[config.mk]
export PLATFORM = ihp-sg13g2
export DESIGN_NAME = compl_acc_dump
export DESIGN_NICKNAME = d
export VERILOG_FILES = /design/src/rtl/compl_acc_dump.sv
export SDC_FILE = /design/constraint.sdc
export NUM_CORES = 1
export LEC_CHECK = 0
export ABC_CLOCK_PERIOD_IN_PS = 3500
export BUFFER_PORTS_ARGS = -buffer_cell sg13g2_buf_2
export CORE_ASPECT_RATIO = 0.6
export CORE_MARGIN = 24
export CORE_UTILIZATION = 63
export CTS_CLUSTER_SIZE = 6
export DETAILED_ROUTE_END_ITERATION = 8
export PLACE_DENSITY = 0.89
export SLEW_MARGIN = 15
export SYNTH_ARGS = -nofsm -noshare
export SYNTH_HDL_FRONTEND = slang
export SYNTH_SLANG_ARGS = --single-unit
[constraint.sdc]
create_clock -name clk_i -period 3.5 [get_ports clk_i]
set_input_delay 0.35 -clock clk_i [delete_from_list [all_inputs] [get_ports clk_i]]
set_output_delay 0.35 -clock clk_i [all_outputs]
set_load 0.05 [all_outputs]
[src/rtl/compl_acc_dump.sv]
// Complex (I/Q) frame accumulator with a one-deep result register and
// valid/ready handshakes on both sides.
module compl_acc_dump #(
  parameter int DATA_W = 19,
  parameter int LEN_W  = 8,
  parameter int ACC_W  = DATA_W + LEN_W
) (
  input  logic                     clk_i,
  input  logic                     rst_n_i,
  input  logic signed [DATA_W-1:0] data_i_i,
  input  logic signed [DATA_W-1:0] data_q_i,
  input  logic                     valid_i,
  output logic                     ready_o,
  input  logic [LEN_W-1:0]         len_i,
  input  logic                     clear_i,
  output logic signed [ACC_W-1:0]  acc_i_o,
  output logic signed [ACC_W-1:0]  acc_q_o,
  output logic                     valid_o,
  input  logic                     ready_i
);

  logic [LEN_W-1:0]        cnt;
  logic [LEN_W-1:0]        len_q;
  logic [LEN_W-1:0]        len_sel;
  logic [LEN_W:0]          len_full;
  logic                    is_last;
  logic                    accept;
  logic signed [ACC_W-1:0] acc_i;
  logic signed [ACC_W-1:0] acc_q;
  logic signed [ACC_W-1:0] ext_i;
  logic signed [ACC_W-1:0] ext_q;
  logic signed [ACC_W-1:0] sum_i;
  logic signed [ACC_W-1:0] sum_q;

  // The first sample of a frame uses the live length; later ones the latched copy.
  assign len_sel  = (cnt == '0) ? len_i : len_q;
  assign len_full = (len_sel == '0) ? {1'b1, {LEN_W{1'b0}}} : {1'b0, len_sel};
  assign is_last  = ({1'b0, cnt} == (len_full - (LEN_W+1)'(1)));

  // Only a frame-closing sample needs a free output slot.
  assign ready_o = !clear_i && !(valid_o && !ready_i && is_last);
  assign accept  = valid_i && ready_o;

  assign ext_i = {{(ACC_W-DATA_W){data_i_i[DATA_W-1]}}, data_i_i};
  assign ext_q = {{(ACC_W-DATA_W){data_q_i[DATA_W-1]}}, data_q_i};
  assign sum_i = acc_i + ext_i;
  assign sum_q = acc_q + ext_q;

  always_ff @(posedge clk_i or negedge rst_n_i) begin
    if (!rst_n_i) begin
      cnt     <= '0;
      len_q   <= '0;
      acc_i   <= '0;
      acc_q   <= '0;
      acc_i_o <= '0;
      acc_q_o <= '0;
      valid_o <= 1'b0;
    end else begin
      if (clear_i) begin
        cnt   <= '0;
        acc_i <= '0;
        acc_q <= '0;
      end else if (accept) begin
        if (cnt == '0)
          len_q <= len_i;
        if (is_last) begin
          cnt   <= '0;
          acc_i <= '0;
          acc_q <= '0;
        end else begin
          cnt   <= cnt + LEN_W'(1);
          acc_i <= sum_i;
          acc_q <= sum_q;
        end
      end

      // A new result may load on the same edge the old one is taken.
      if (accept && is_last) begin
        acc_i_o <= sum_i;
        acc_q_o <= sum_q;
        valid_o <= 1'b1;
      end else if (valid_o && ready_i) begin
        valid_o <= 1'b0;
      end
    end
  end

endmodule

==> summary.txt, run 1 <==
Setup path
  • CP max FO: 8
  • CP startpoint kind: register
  • Crit path capture type: output port
  • Arrival @ worst endpoint: 2.76 ns
  • CP Class: reg -> out
  • CP required: 3.15 ns

Placed design
  • DP Worst Slack: 0.4983 ns
  • Port bufs: 106
  • GPL Wtd Cong: 0.4980
  • HPWL after DPL: 26.51 mm
  • Cells after DPL: 1,173

Pwr
  • Clk pwr share: 33.4%
  • Seq pwr share: 43.8%
  • Logic pwr share: 22.8%
  • Switch Pwr: 1.545 mW
  • P_int: 4.159 mW
  • Pwr/cell area: 317.0 mW/mm²
  • P_leak: 568.0 nW
  • Switching share of power: 27.08%
  • Total power: 5.704 mW
  • Maximum vdd ir drop: 3.465 mV

Detailed routing
  • Drt drc: 0
  • WL/cell: 28.56 µm
  • Vias/cell: 6.940
  • Post-DRT Antenna Nets: 0
  • 1st-iter DRT viols: 503
  • Total Routed Length: 34.99 mm
  • First drt pass iteration count: 5
  • Routed vias: 8,501

Synth
  • Most common cell in the synthesized netlist: o21ai_1
  • Synth area leaders: dfrbpq_1 (38%), o21ai_1 (7.7%), nand2_1 (5.5%)
  • Cell taking the most area after synthesis: dfrbpq_1
  • Most frequent cells after synthesis: o21ai_1 (137), dfrbpq_1 (125), nand2_1 (122)
  • Synthesis Warnings: 1
  • Sequential area share after synthesis: 37.82%
  • Synth Flop Type: dfrbpq_1
  • Synth Register Bits: 125
  • Syn_nets: 1,135
  • Gate Count Post-Synth: 1,084
  • Netlist Area Pre-Place: 0.01619 mm²
  • Yosys cell types: 39
  • Avg Cell Area, Syn: 14.94 µm²
  • Top-area cell type share of the netlist area: 37.82%

Die
  • Ports: 107
  • Area of the die: 0.04390 mm²
  • # rows: 32
  • Die span in x: 255.0 µm
  • Die span in y: 172.2 µm
  • Well Taps: 0
  • Core Region: 0.02502 mm²
  • Initial Util: 64.70%

Clocking
  • Root Buffer: buf_8
  • Total CTS buffers: 49
  • Setup Fix Bufs, Post-CTS: 0
  • Clk slew on worst S/H paths: 0.03 ns
  • Clock latency on the worst-skew pair: 0.37 ns
  • CTS Buffer Depth: 3
  • Hold buffers post-CTS: 0
  • H-tree levels: 5
  • # resized after CTS: 0
  • CTS tree: done
  • Clk sinks: 125

Cells and area
  • Multi-input logic area: 0.008588 mm²
  • # diodes: 0
  • Net count reported at finish: 1,275
  • Area growth, synth to finish: 11.14%
  • Finished Layout Cells: 1,225
  • Share of cells above drive strength 1: 14.61%
  • Fillers: 1,132
  • FF+latch area: 0.006124 mm²

Hold path
  • Type of the most critical hold path: in -> reg

Global route
  • Initial antenna violation count: 0
  • Largest net degree at the start of global routing: 17
  • First-pass GRT wire length: 54.68 mm
  • GR Overflow Total: 0
  • Vias in the first global route: 8,327
  • All-Layer GR Usage: 10.47%

STA
  • Final Max Slew Viols: 0
  • Worst Slack Setup Final: 0.3927 ns
  • Endpoints failing hold: 0
  • Final period util: 88.78%
  • Max-slew headroom: 79.05%
  • Worst-Margin Slew: 0.5252 ns
  • Max-fanout violation count: 1
  • Setup Viol. Count Final: 0
  • RSZ-0062 raised after global routing: false
  • Setup TNS: 0 ns
  • Max Fclk: 321.8 MHz
  • Clock Skews: 0.008392 ns
  • Min Tclk post-route: 3.107 ns

Flow run
  • Max Cap Violations: 0

Run status
  • Status: finished, violations left
  • Failing checks: fanout limit
worst max-delay path: stages, from the launching register on:
cell and delay [ns]:
dfrbpq_1 0.24, nor4_2 0.34, nand2_2 0.16, buf_1 0.18, mux2_2 0.21, and4_2 0.17
o21ai_1 0.08, a221oi_1 0.42, and2_1 0.28, a21oi_1 0.14, buf_2 0.17
cells in the final DEF, fill, tap and decap left out, drive strengths merged, types with 15 or more instances in the layout:
master	n
buf	232
o21ai	137
dfrbpq	125
nand2	124
nor2	69
xnor2	60
nand3	49
a21o	49
inv	46
a21oi	46
nor3	41
xor2	36
mux2	33
and2	32
or2	18
or4	18
nand4	16
a22oi	15
metal layers:
metal   GRT usage (%)  up-vias  routed length (µm)
Metal5              0        -                  92
Metal1              -     4123                   -
Metal4         0.2761       20                2214
Metal3          16.68      390               15760
Metal2          26.10     3968               16920
registers in the layout, summed over array words and instances (netlist names):
signal and flops:
len_q 8, acc_i 27, cnt 8, acc_i_o 27, acc_q_o 27, acc_q 27, valid_o 1
power groups by stage:
stage | clock, mW | sequential, mW | combinational, mW
floorplan | 0 | 2.60 | 0.865
CTS | 1.91 | 2.49 | 1.29
global placement | 0 | 2.49 | 1.23
detailed placement | 0 | 2.50 | 1.28
finish | 1.91 | 2.50 | 1.30
global route | 1.99 | 2.52 | 1.41
cell type report:
class / count / share of cell area [%]
Multi-Input combinational cell: 822 / 47.72
Sequential cell: 125 / 34.03
Timing Repair Buffer: 183 / 8.490
Clock buffer: 49 / 8.359
Inverter: 43 / 1.311
Clock inverter: 3 / 0.09074
metrics by stage:
| step | cell area [µm²] | utilization (%) | hold WS [ns] |
|---|---|---|---|
| CTS | 18000 | 71.91 | 0.1535 |
| global route | 18000 | 71.91 | 0.1586 |
| global placement | 16470 | 65.84 | 0.2715 |
| floorplan | 16190 | - | 0.2878 |
| finish | 18000 | 71.91 | 0.1860 |
| detailed placement | 16470 | 65.84 | 0.2761 |
final timing paths:
kind / start / end / slack [ns] / cells after the start
worst max register to register: cnt[1] / acc_q_o[4] / 0.46 / 14
worst min register to register: acc_q_o[7] / acc_q_o[7] / 0.28 / 2
max in group asynchronous: rst_n_i / acc_i_o[15] / 2.19 / 5
min in group asynchronous: rst_n_i / acc_i_o[23] / 0.26 / 1
worst max-delay path: cnt[1] / ready_o / 0.39 / 10
worst min-delay path: len_i[7] / len_q[7] / 0.19 / 2
kinds of logic after synthesis:
group | after synthesis | synth area share (%)
multiplexers | 33 | 3.743
AO/OA/AOI/OAI | 259 | 16.41
buffers and inverters | 137 | 9.144
XOR/XNOR | 96 | 8.606
flip-flops | 125 | 37.82
AND/OR/NAND/NOR | 434 | 24.27
Power figures use the tool's default switching activity.
==> run 2: changes to the inputs <==
--- a/config.mk
+++ b/config.mk
@@ -7,12 +7,13 @@
 export LEC_CHECK = 0
 export ABC_CLOCK_PERIOD_IN_PS = 3500
 export BUFFER_PORTS_ARGS = -buffer_cell sg13g2_buf_2
-export CORE_ASPECT_RATIO = 0.6
+export CORE_ASPECT_RATIO = 1.1
 export CORE_MARGIN = 24
 export CORE_UTILIZATION = 63
 export CTS_CLUSTER_SIZE = 6
 export DETAILED_ROUTE_END_ITERATION = 8
 export PLACE_DENSITY = 0.89
+export SETUP_SLACK_MARGIN = 0.15
 export SLEW_MARGIN = 15
 export SYNTH_ARGS = -nofsm -noshare
 export SYNTH_HDL_FRONTEND = slang
==> run 2 against run 1 <==
Global-route usage is 0.45 points lower; highest routed layer unchanged; the run still ends with fanout limit unresolved; critical path depth stayed put; largest power group unchanged; setup slack better by 0.044 ns; register-to-register slack better by 0.13 ns; clock power hardly changed; sequential share of layout area is 0.079 points lower; clock skew is 0.0017 ns lower.
==> summary.txt, run 2 (synthesis results as in run 1) <==
Clocking
  • Clock latency on the worst-skew pair: 0.37 ns
  • Total CTS buffers: 49
  • H-tree levels: 5
  • Root Buffer: buf_8
  • Clk slew on worst S/H paths: 0.03 ns
  • CTS tree: done
  • # resized after CTS: 0
  • CTS Buffer Depth: 3
  • Setup Fix Bufs, Post-CTS: 0
  • Hold buffers post-CTS: 0
  • Clk sinks: 125

Detailed routing
  • Vias/cell: 6.750
  • Routed vias: 8,303
  • WL/cell: 26.81 µm
  • 1st-iter DRT viols: 614
  • Post-DRT Antenna Nets: 0
  • Drt drc: 0
  • Total Routed Length: 32.98 mm
  • First drt pass iteration count: 5

Die
  • Ports: 107
  • # rows: 43
  • Well Taps: 0
  • Initial Util: 65.26%
  • Die span in x: 200.9 µm
  • Die span in y: 216.1 µm
  • Core Region: 0.02481 mm²
  • Area of the die: 0.04341 mm²

Placed design
  • Cells after DPL: 1,178
  • GPL Wtd Cong: 0.5142
  • HPWL after DPL: 25.04 mm
  • Port bufs: 106

Cells and area
  • # diodes: 0
  • FF+latch area: 0.006124 mm²
  • Fin util: 72.70%
  • Multi-input logic area: 0.008588 mm²
  • Fillers: 1,105
  • Most frequent cells in the layout: o21ai_1 (137), dfrbpq_1 (125), nand2_1 (122)
  • Most common cell after layout, fill and taps aside: o21ai_1
  • Finished Layout Cells: 1,230
  • Area growth, synth to finish: 11.40%
  • Net count reported at finish: 1,280
  • Share of cells above drive strength 1: 14.55%

STA
  • Max-fanout violation count: 1
  • Final period util: 87.53%
  • Max Fclk: 326.4 MHz
  • Clock Skews: 0.006677 ns
  • Endpoints failing hold: 0
  • Max-slew headroom: 77.51%
  • Worst-Margin Slew: 0.5638 ns
  • Min Tclk post-route: 3.064 ns
  • RSZ-0062 raised after global routing: false
  • Setup TNS: 0 ns
  • Final Max Slew Viols: 0
  • Setup Viol. Count Final: 0
  • Hold slack: 0.1930 ns

Flow run
  • Max Cap Violations: 0

Global route
  • All-Layer GR Usage: 10.02%
  • First-pass GRT wire length: 51.92 mm
  • GR Overflow Total: 0
  • Initial antenna violation count: 0
  • Vias in the first global route: 7,944
  • Largest net degree at the start of global routing: 17

Setup path
  • CP startpoint kind: register
  • CP Class: reg -> out
  • CP max FO: 8
  • FF-to-FF path depth: 14
  • Arrival @ worst endpoint: 2.71 ns
  • Crit path capture type: output port
  • CP required: 3.15 ns

Run status
  • Status: finished, violations left
  • Failing checks: fanout limit

Pwr
  • P_leak: 556.0 nW
  • Maximum vdd ir drop: 5.982 mV
  • Pwr/cell area: 314.6 mW/mm²

Hold path
  • Type of the most critical hold path: in -> reg
  • Worst Hold Depth: 2
==> run 2: path summary, 6_finish.rpt <==
| check | endpoint | slack [ns] | startpoint |
|---|---|---|---|
| max | ready_o | 0.44 | cnt[1] |
| min | len_q[7] | 0.19 | len_i[7] |
| max reg2reg | acc_q[3] | 0.59 | cnt[1] |
| min reg2reg | acc_i_o[13] | 0.28 | acc_i_o[13] |
| max in group asynchronous | acc_i_o[16] | 2.28 | rst_n_i |
| min in group asynchronous | acc_q[3] | 0.22 | rst_n_i |
==> run 2: where the power goes <==
group          switching [mW]  internal [mW]  total [mW]
clock network           0.548           1.35        1.90
logic                   0.783          0.495        1.28
registers               0.183           2.31        2.49
total                    1.51           4.16        5.67
==> run 2: area by class of cell <==
class / instances / share of cell area, %
multi-input cells: 822 / 47.61
flip-flops and latches: 125 / 33.95
repair buffers: 188 / 8.701
clock buffers: 49 / 8.339
inverters: 43 / 1.308
clock inverters: 3 / 0.09053
==> run 2: layer usage <==
layer	share of wire [%]	up-vias	wire length, µm	track usage (%)
Metal2	52	3758	17180	26.37
Metal1	-	4125	-	-
Metal4	6.7	2	2203	0.1985
Metal3	41	418	13590	14.62
Metal5	0.012	-	4	0
==> run 2: worst max-delay path: stages, from the launching register on <==
cell	delay, ns
dfrbpq_1	0.25
nor4_2	0.36
nand2_2	0.13
buf_1	0.20
mux2_2	0.21
xor2_1	0.12
nand3b_1	0.10
a221oi_1	0.41
and2_1	0.28
a21oi_1	0.13
buf_2	0.17
==> run 2: per-stage QoR <==
step                      power, mW  cell area, µm²  setup WS [ns]
after floorplan               3.461           16190          1.295
after global placement        3.719           16520         0.7536
after detailed placement      3.763           16520         0.6435
after CTS                     5.678           18040         0.4275
after global routing          5.905           18040         0.2198
final                         5.674           18040         0.4363
==> run 3: changes to the inputs <==
--- a/config.mk
+++ b/config.mk
@@ -5,14 +5,14 @@
 export SDC_FILE = /design/constraint.sdc
 export NUM_CORES = 1
 export LEC_CHECK = 0
-export ABC_CLOCK_PERIOD_IN_PS = 3500
+export ABC_CLOCK_PERIOD_IN_PS = 3100
 export BUFFER_PORTS_ARGS = -buffer_cell sg13g2_buf_2
 export CORE_ASPECT_RATIO = 1.1
 export CORE_MARGIN = 24
-export CORE_UTILIZATION = 63
+export CORE_UTILIZATION = 60
 export CTS_CLUSTER_SIZE = 6
 export DETAILED_ROUTE_END_ITERATION = 8
-export PLACE_DENSITY = 0.89
+export PLACE_DENSITY = 0.85
 export SETUP_SLACK_MARGIN = 0.15
 export SLEW_MARGIN = 15
 export SYNTH_ARGS = -nofsm -noshare
==> constraint.sdc (replaced) <==
create_clock -name clk_i -period 3.1 [get_ports clk_i]
set_input_delay 0.31 -clock clk_i [delete_from_list [all_inputs] [get_ports clk_i]]
set_output_delay 0.31 -clock clk_i [all_outputs]
set_load 0.05 [all_outputs]
==> run 3 against run 2 <==
The flow still finishes with violations (fanout limit); design area increased by 0.54%; non-clock buffer count up 15; clock skew up 0.0015 ns; sequential cell count is the same; critical path depth unchanged; count of clock-buffer cells in the layout unchanged; combinational power up 12%; register-to-register slack worse by 0.05 ns; global-route usage shrank 0.47 points; largest cell class unchanged.
==> summary.txt, run 3 (synthesis results as in run 1) <==
Run status
  • Status: finished, violations left
  • Failing checks: fanout limit

Cells and area
  • Multi-input logic area: 0.008588 mm²
  • Share of cells above drive strength 1: 14.14%
  • Area growth, synth to finish: 12.00%
  • Cell area after layout: 0.01813 mm²
  • # diodes: 0
  • Net count reported at finish: 1,295
  • Finished Layout Cells: 1,245
  • Most common cell after layout, fill and taps aside: o21ai_1
  • Most frequent cells in the layout: o21ai_1 (137), dfrbpq_1 (125), nand2_1 (122)
  • FF+latch area: 0.006124 mm²
  • Fillers: 1,240

STA
  • Clock Skews: 0.008155 ns
  • Final Max Slew Viols: 0
  • Setup TNS: 0 ns
  • Max-fanout violation count: 1
  • RSZ-0062 raised after global routing: false
  • Endpoints failing hold: 0
  • Min Tclk post-route: 2.654 ns
  • Final period util: 85.61%
  • Worst-Margin Slew: 0.4809 ns
  • Setup Viol. Count Final: 0
  • Max Fclk: 376.8 MHz
  • Max-slew headroom: 80.82%

Setup path
  • Arrival @ worst endpoint: 2.34 ns
  • CP max FO: 7
  • CP startpoint kind: register
  • CP required: 2.79 ns
  • CP Class: reg -> out
  • Crit path capture type: output port

Global route
  • First-pass GRT wire length: 51.16 mm
  • Metal2 usage: 25.27%
  • Metal3 usage: 13.96%
  • Gr busiest metal: Metal2
  • All-Layer GR Usage: 9.555%
  • Vias in the first global route: 7,978
  • Largest net degree at the start of global routing: 17
  • Initial antenna violation count: 0
  • GR Overflow Total: 0
  • Metal4 usage in global routing: 0.2841%

Detailed routing
  • First drt pass iteration count: 4
  • Routed vias: 8,231
  • Drt drc: 0
  • WL/cell: 26.05 µm
  • 1st-iter DRT viols: 658
  • Post-DRT Antenna Nets: 0
  • WL Metal3: 13.58 mm
  • Metal2 wire length: 17.05 mm
  • Vias/cell: 6.611
  • Total Routed Length: 32.43 mm
  • Metal4 routed WL: 1.743 mm

Clocking
  • CTS Buffer Depth: 3
  • Clock latency on the worst-skew pair: 0.37 ns
  • Total CTS buffers: 49
  • Root Buffer: buf_8
  • Hold buffers post-CTS: 0
  • CTS tree: done
  • Clk sinks: 125
  • # resized after CTS: 0
  • Clk slew on worst S/H paths: 0.02 ns
  • H-tree levels: 5

Placed design
  • HPWL after DPL: 24.83 mm
  • GPL Wtd Cong: 0.5281
  • Dpl cell area: 0.01658 mm²
  • Port bufs: 106
  • Cells after DPL: 1,188

Die
  • Die span in x: 204.6 µm
  • Die span in y: 220.3 µm
  • Well Taps: 0
  • # rows: 44
  • Area of the die: 0.04508 mm²
  • Ports: 107
  • Initial Util: 62.21%
  • Core Region: 0.02603 mm²

Flow run
  • Max Cap Violations: 0

Pwr
  • P_leak: 615.1 nW
  • Pwr/cell area: 353.5 mW/mm²
  • Maximum vdd ir drop: 5.792 mV

Hold path
  • Type of the most critical hold path: in -> reg
[run 3: cell types whose count changed in the layout (fill, tap and decap cells not counted), sizes merged]
cell	previous run	this run
buf	237	252
[run 3: per-layer routing]
layer,share of wire (%),vias to the layer above
Metal5,0.19,-
Metal4,5.4,11
Metal3,42,296
Metal2,53,3760
Metal1,-,4164
[run 3: power breakdown]
group,internal (mW),switching (mW)
Sequential,2.61,0.204
Clock,1.53,0.624
Combinational,0.562,0.882
[run 3: cell type report]
class / instances / area share (%)
clock buffers: 49 / 8.294
flip-flops and latches: 125 / 33.77
repair buffers: 203 / 9.195
inverters: 43 / 1.301
multi-input cells: 822 / 47.35
clock inverters: 3 / 0.09005
[run 3: repair_timing]
item,CTS,global route
endpoints found under the hold margin,0,0
setup endpoints to repair,1,1
setup buffers,1,4
pin swaps,1,2
[run 3: stage by stage]
stage / util [%] / power [mW] / hold slack (ns) / worst slack (ns)
after floorplan: - / 3.907 / 0.2878 / 0.9345
after global placement: 63.70 / 4.201 / 0.2707 / 0.5224
after detailed placement: 63.70 / 4.249 / 0.2755 / 0.3828
after CTS: 69.57 / 6.415 / 0.1340 / 0.3013
after global routing: 69.68 / 6.664 / 0.1270 / 0.2611
final: 69.68 / 6.410 / 0.1567 / 0.4461
[run 3: worst paths after layout]
check	slack, ns	start	cells past startpoint	endpoint
min reg2reg	0.28	acc_q_o[22]	2	acc_q_o[22]
max in group asynchronous	2.08	rst_n_i	4	len_q[6]
min in group asynchronous	0.18	rst_n_i	1	acc_q[4]
max reg2reg	0.54	cnt[1]	13	acc_q[1]
max	0.45	cnt[1]	10	ready_o
min	0.16	len_i[7]	2	len_q[7]
[run 3: worst max-delay path, stage by stage (launching register included)]
cell and delay (ns):
dfrbpq_1 0.23, nor4_2 0.24, nand2_2 0.15, buf_1 0.18, mux2_2 0.18, xnor2_1 0.12, nor4_1 0.20, a21o_1 0.20
and2_1 0.21, a21oi_1 0.12, buf_2 0.16
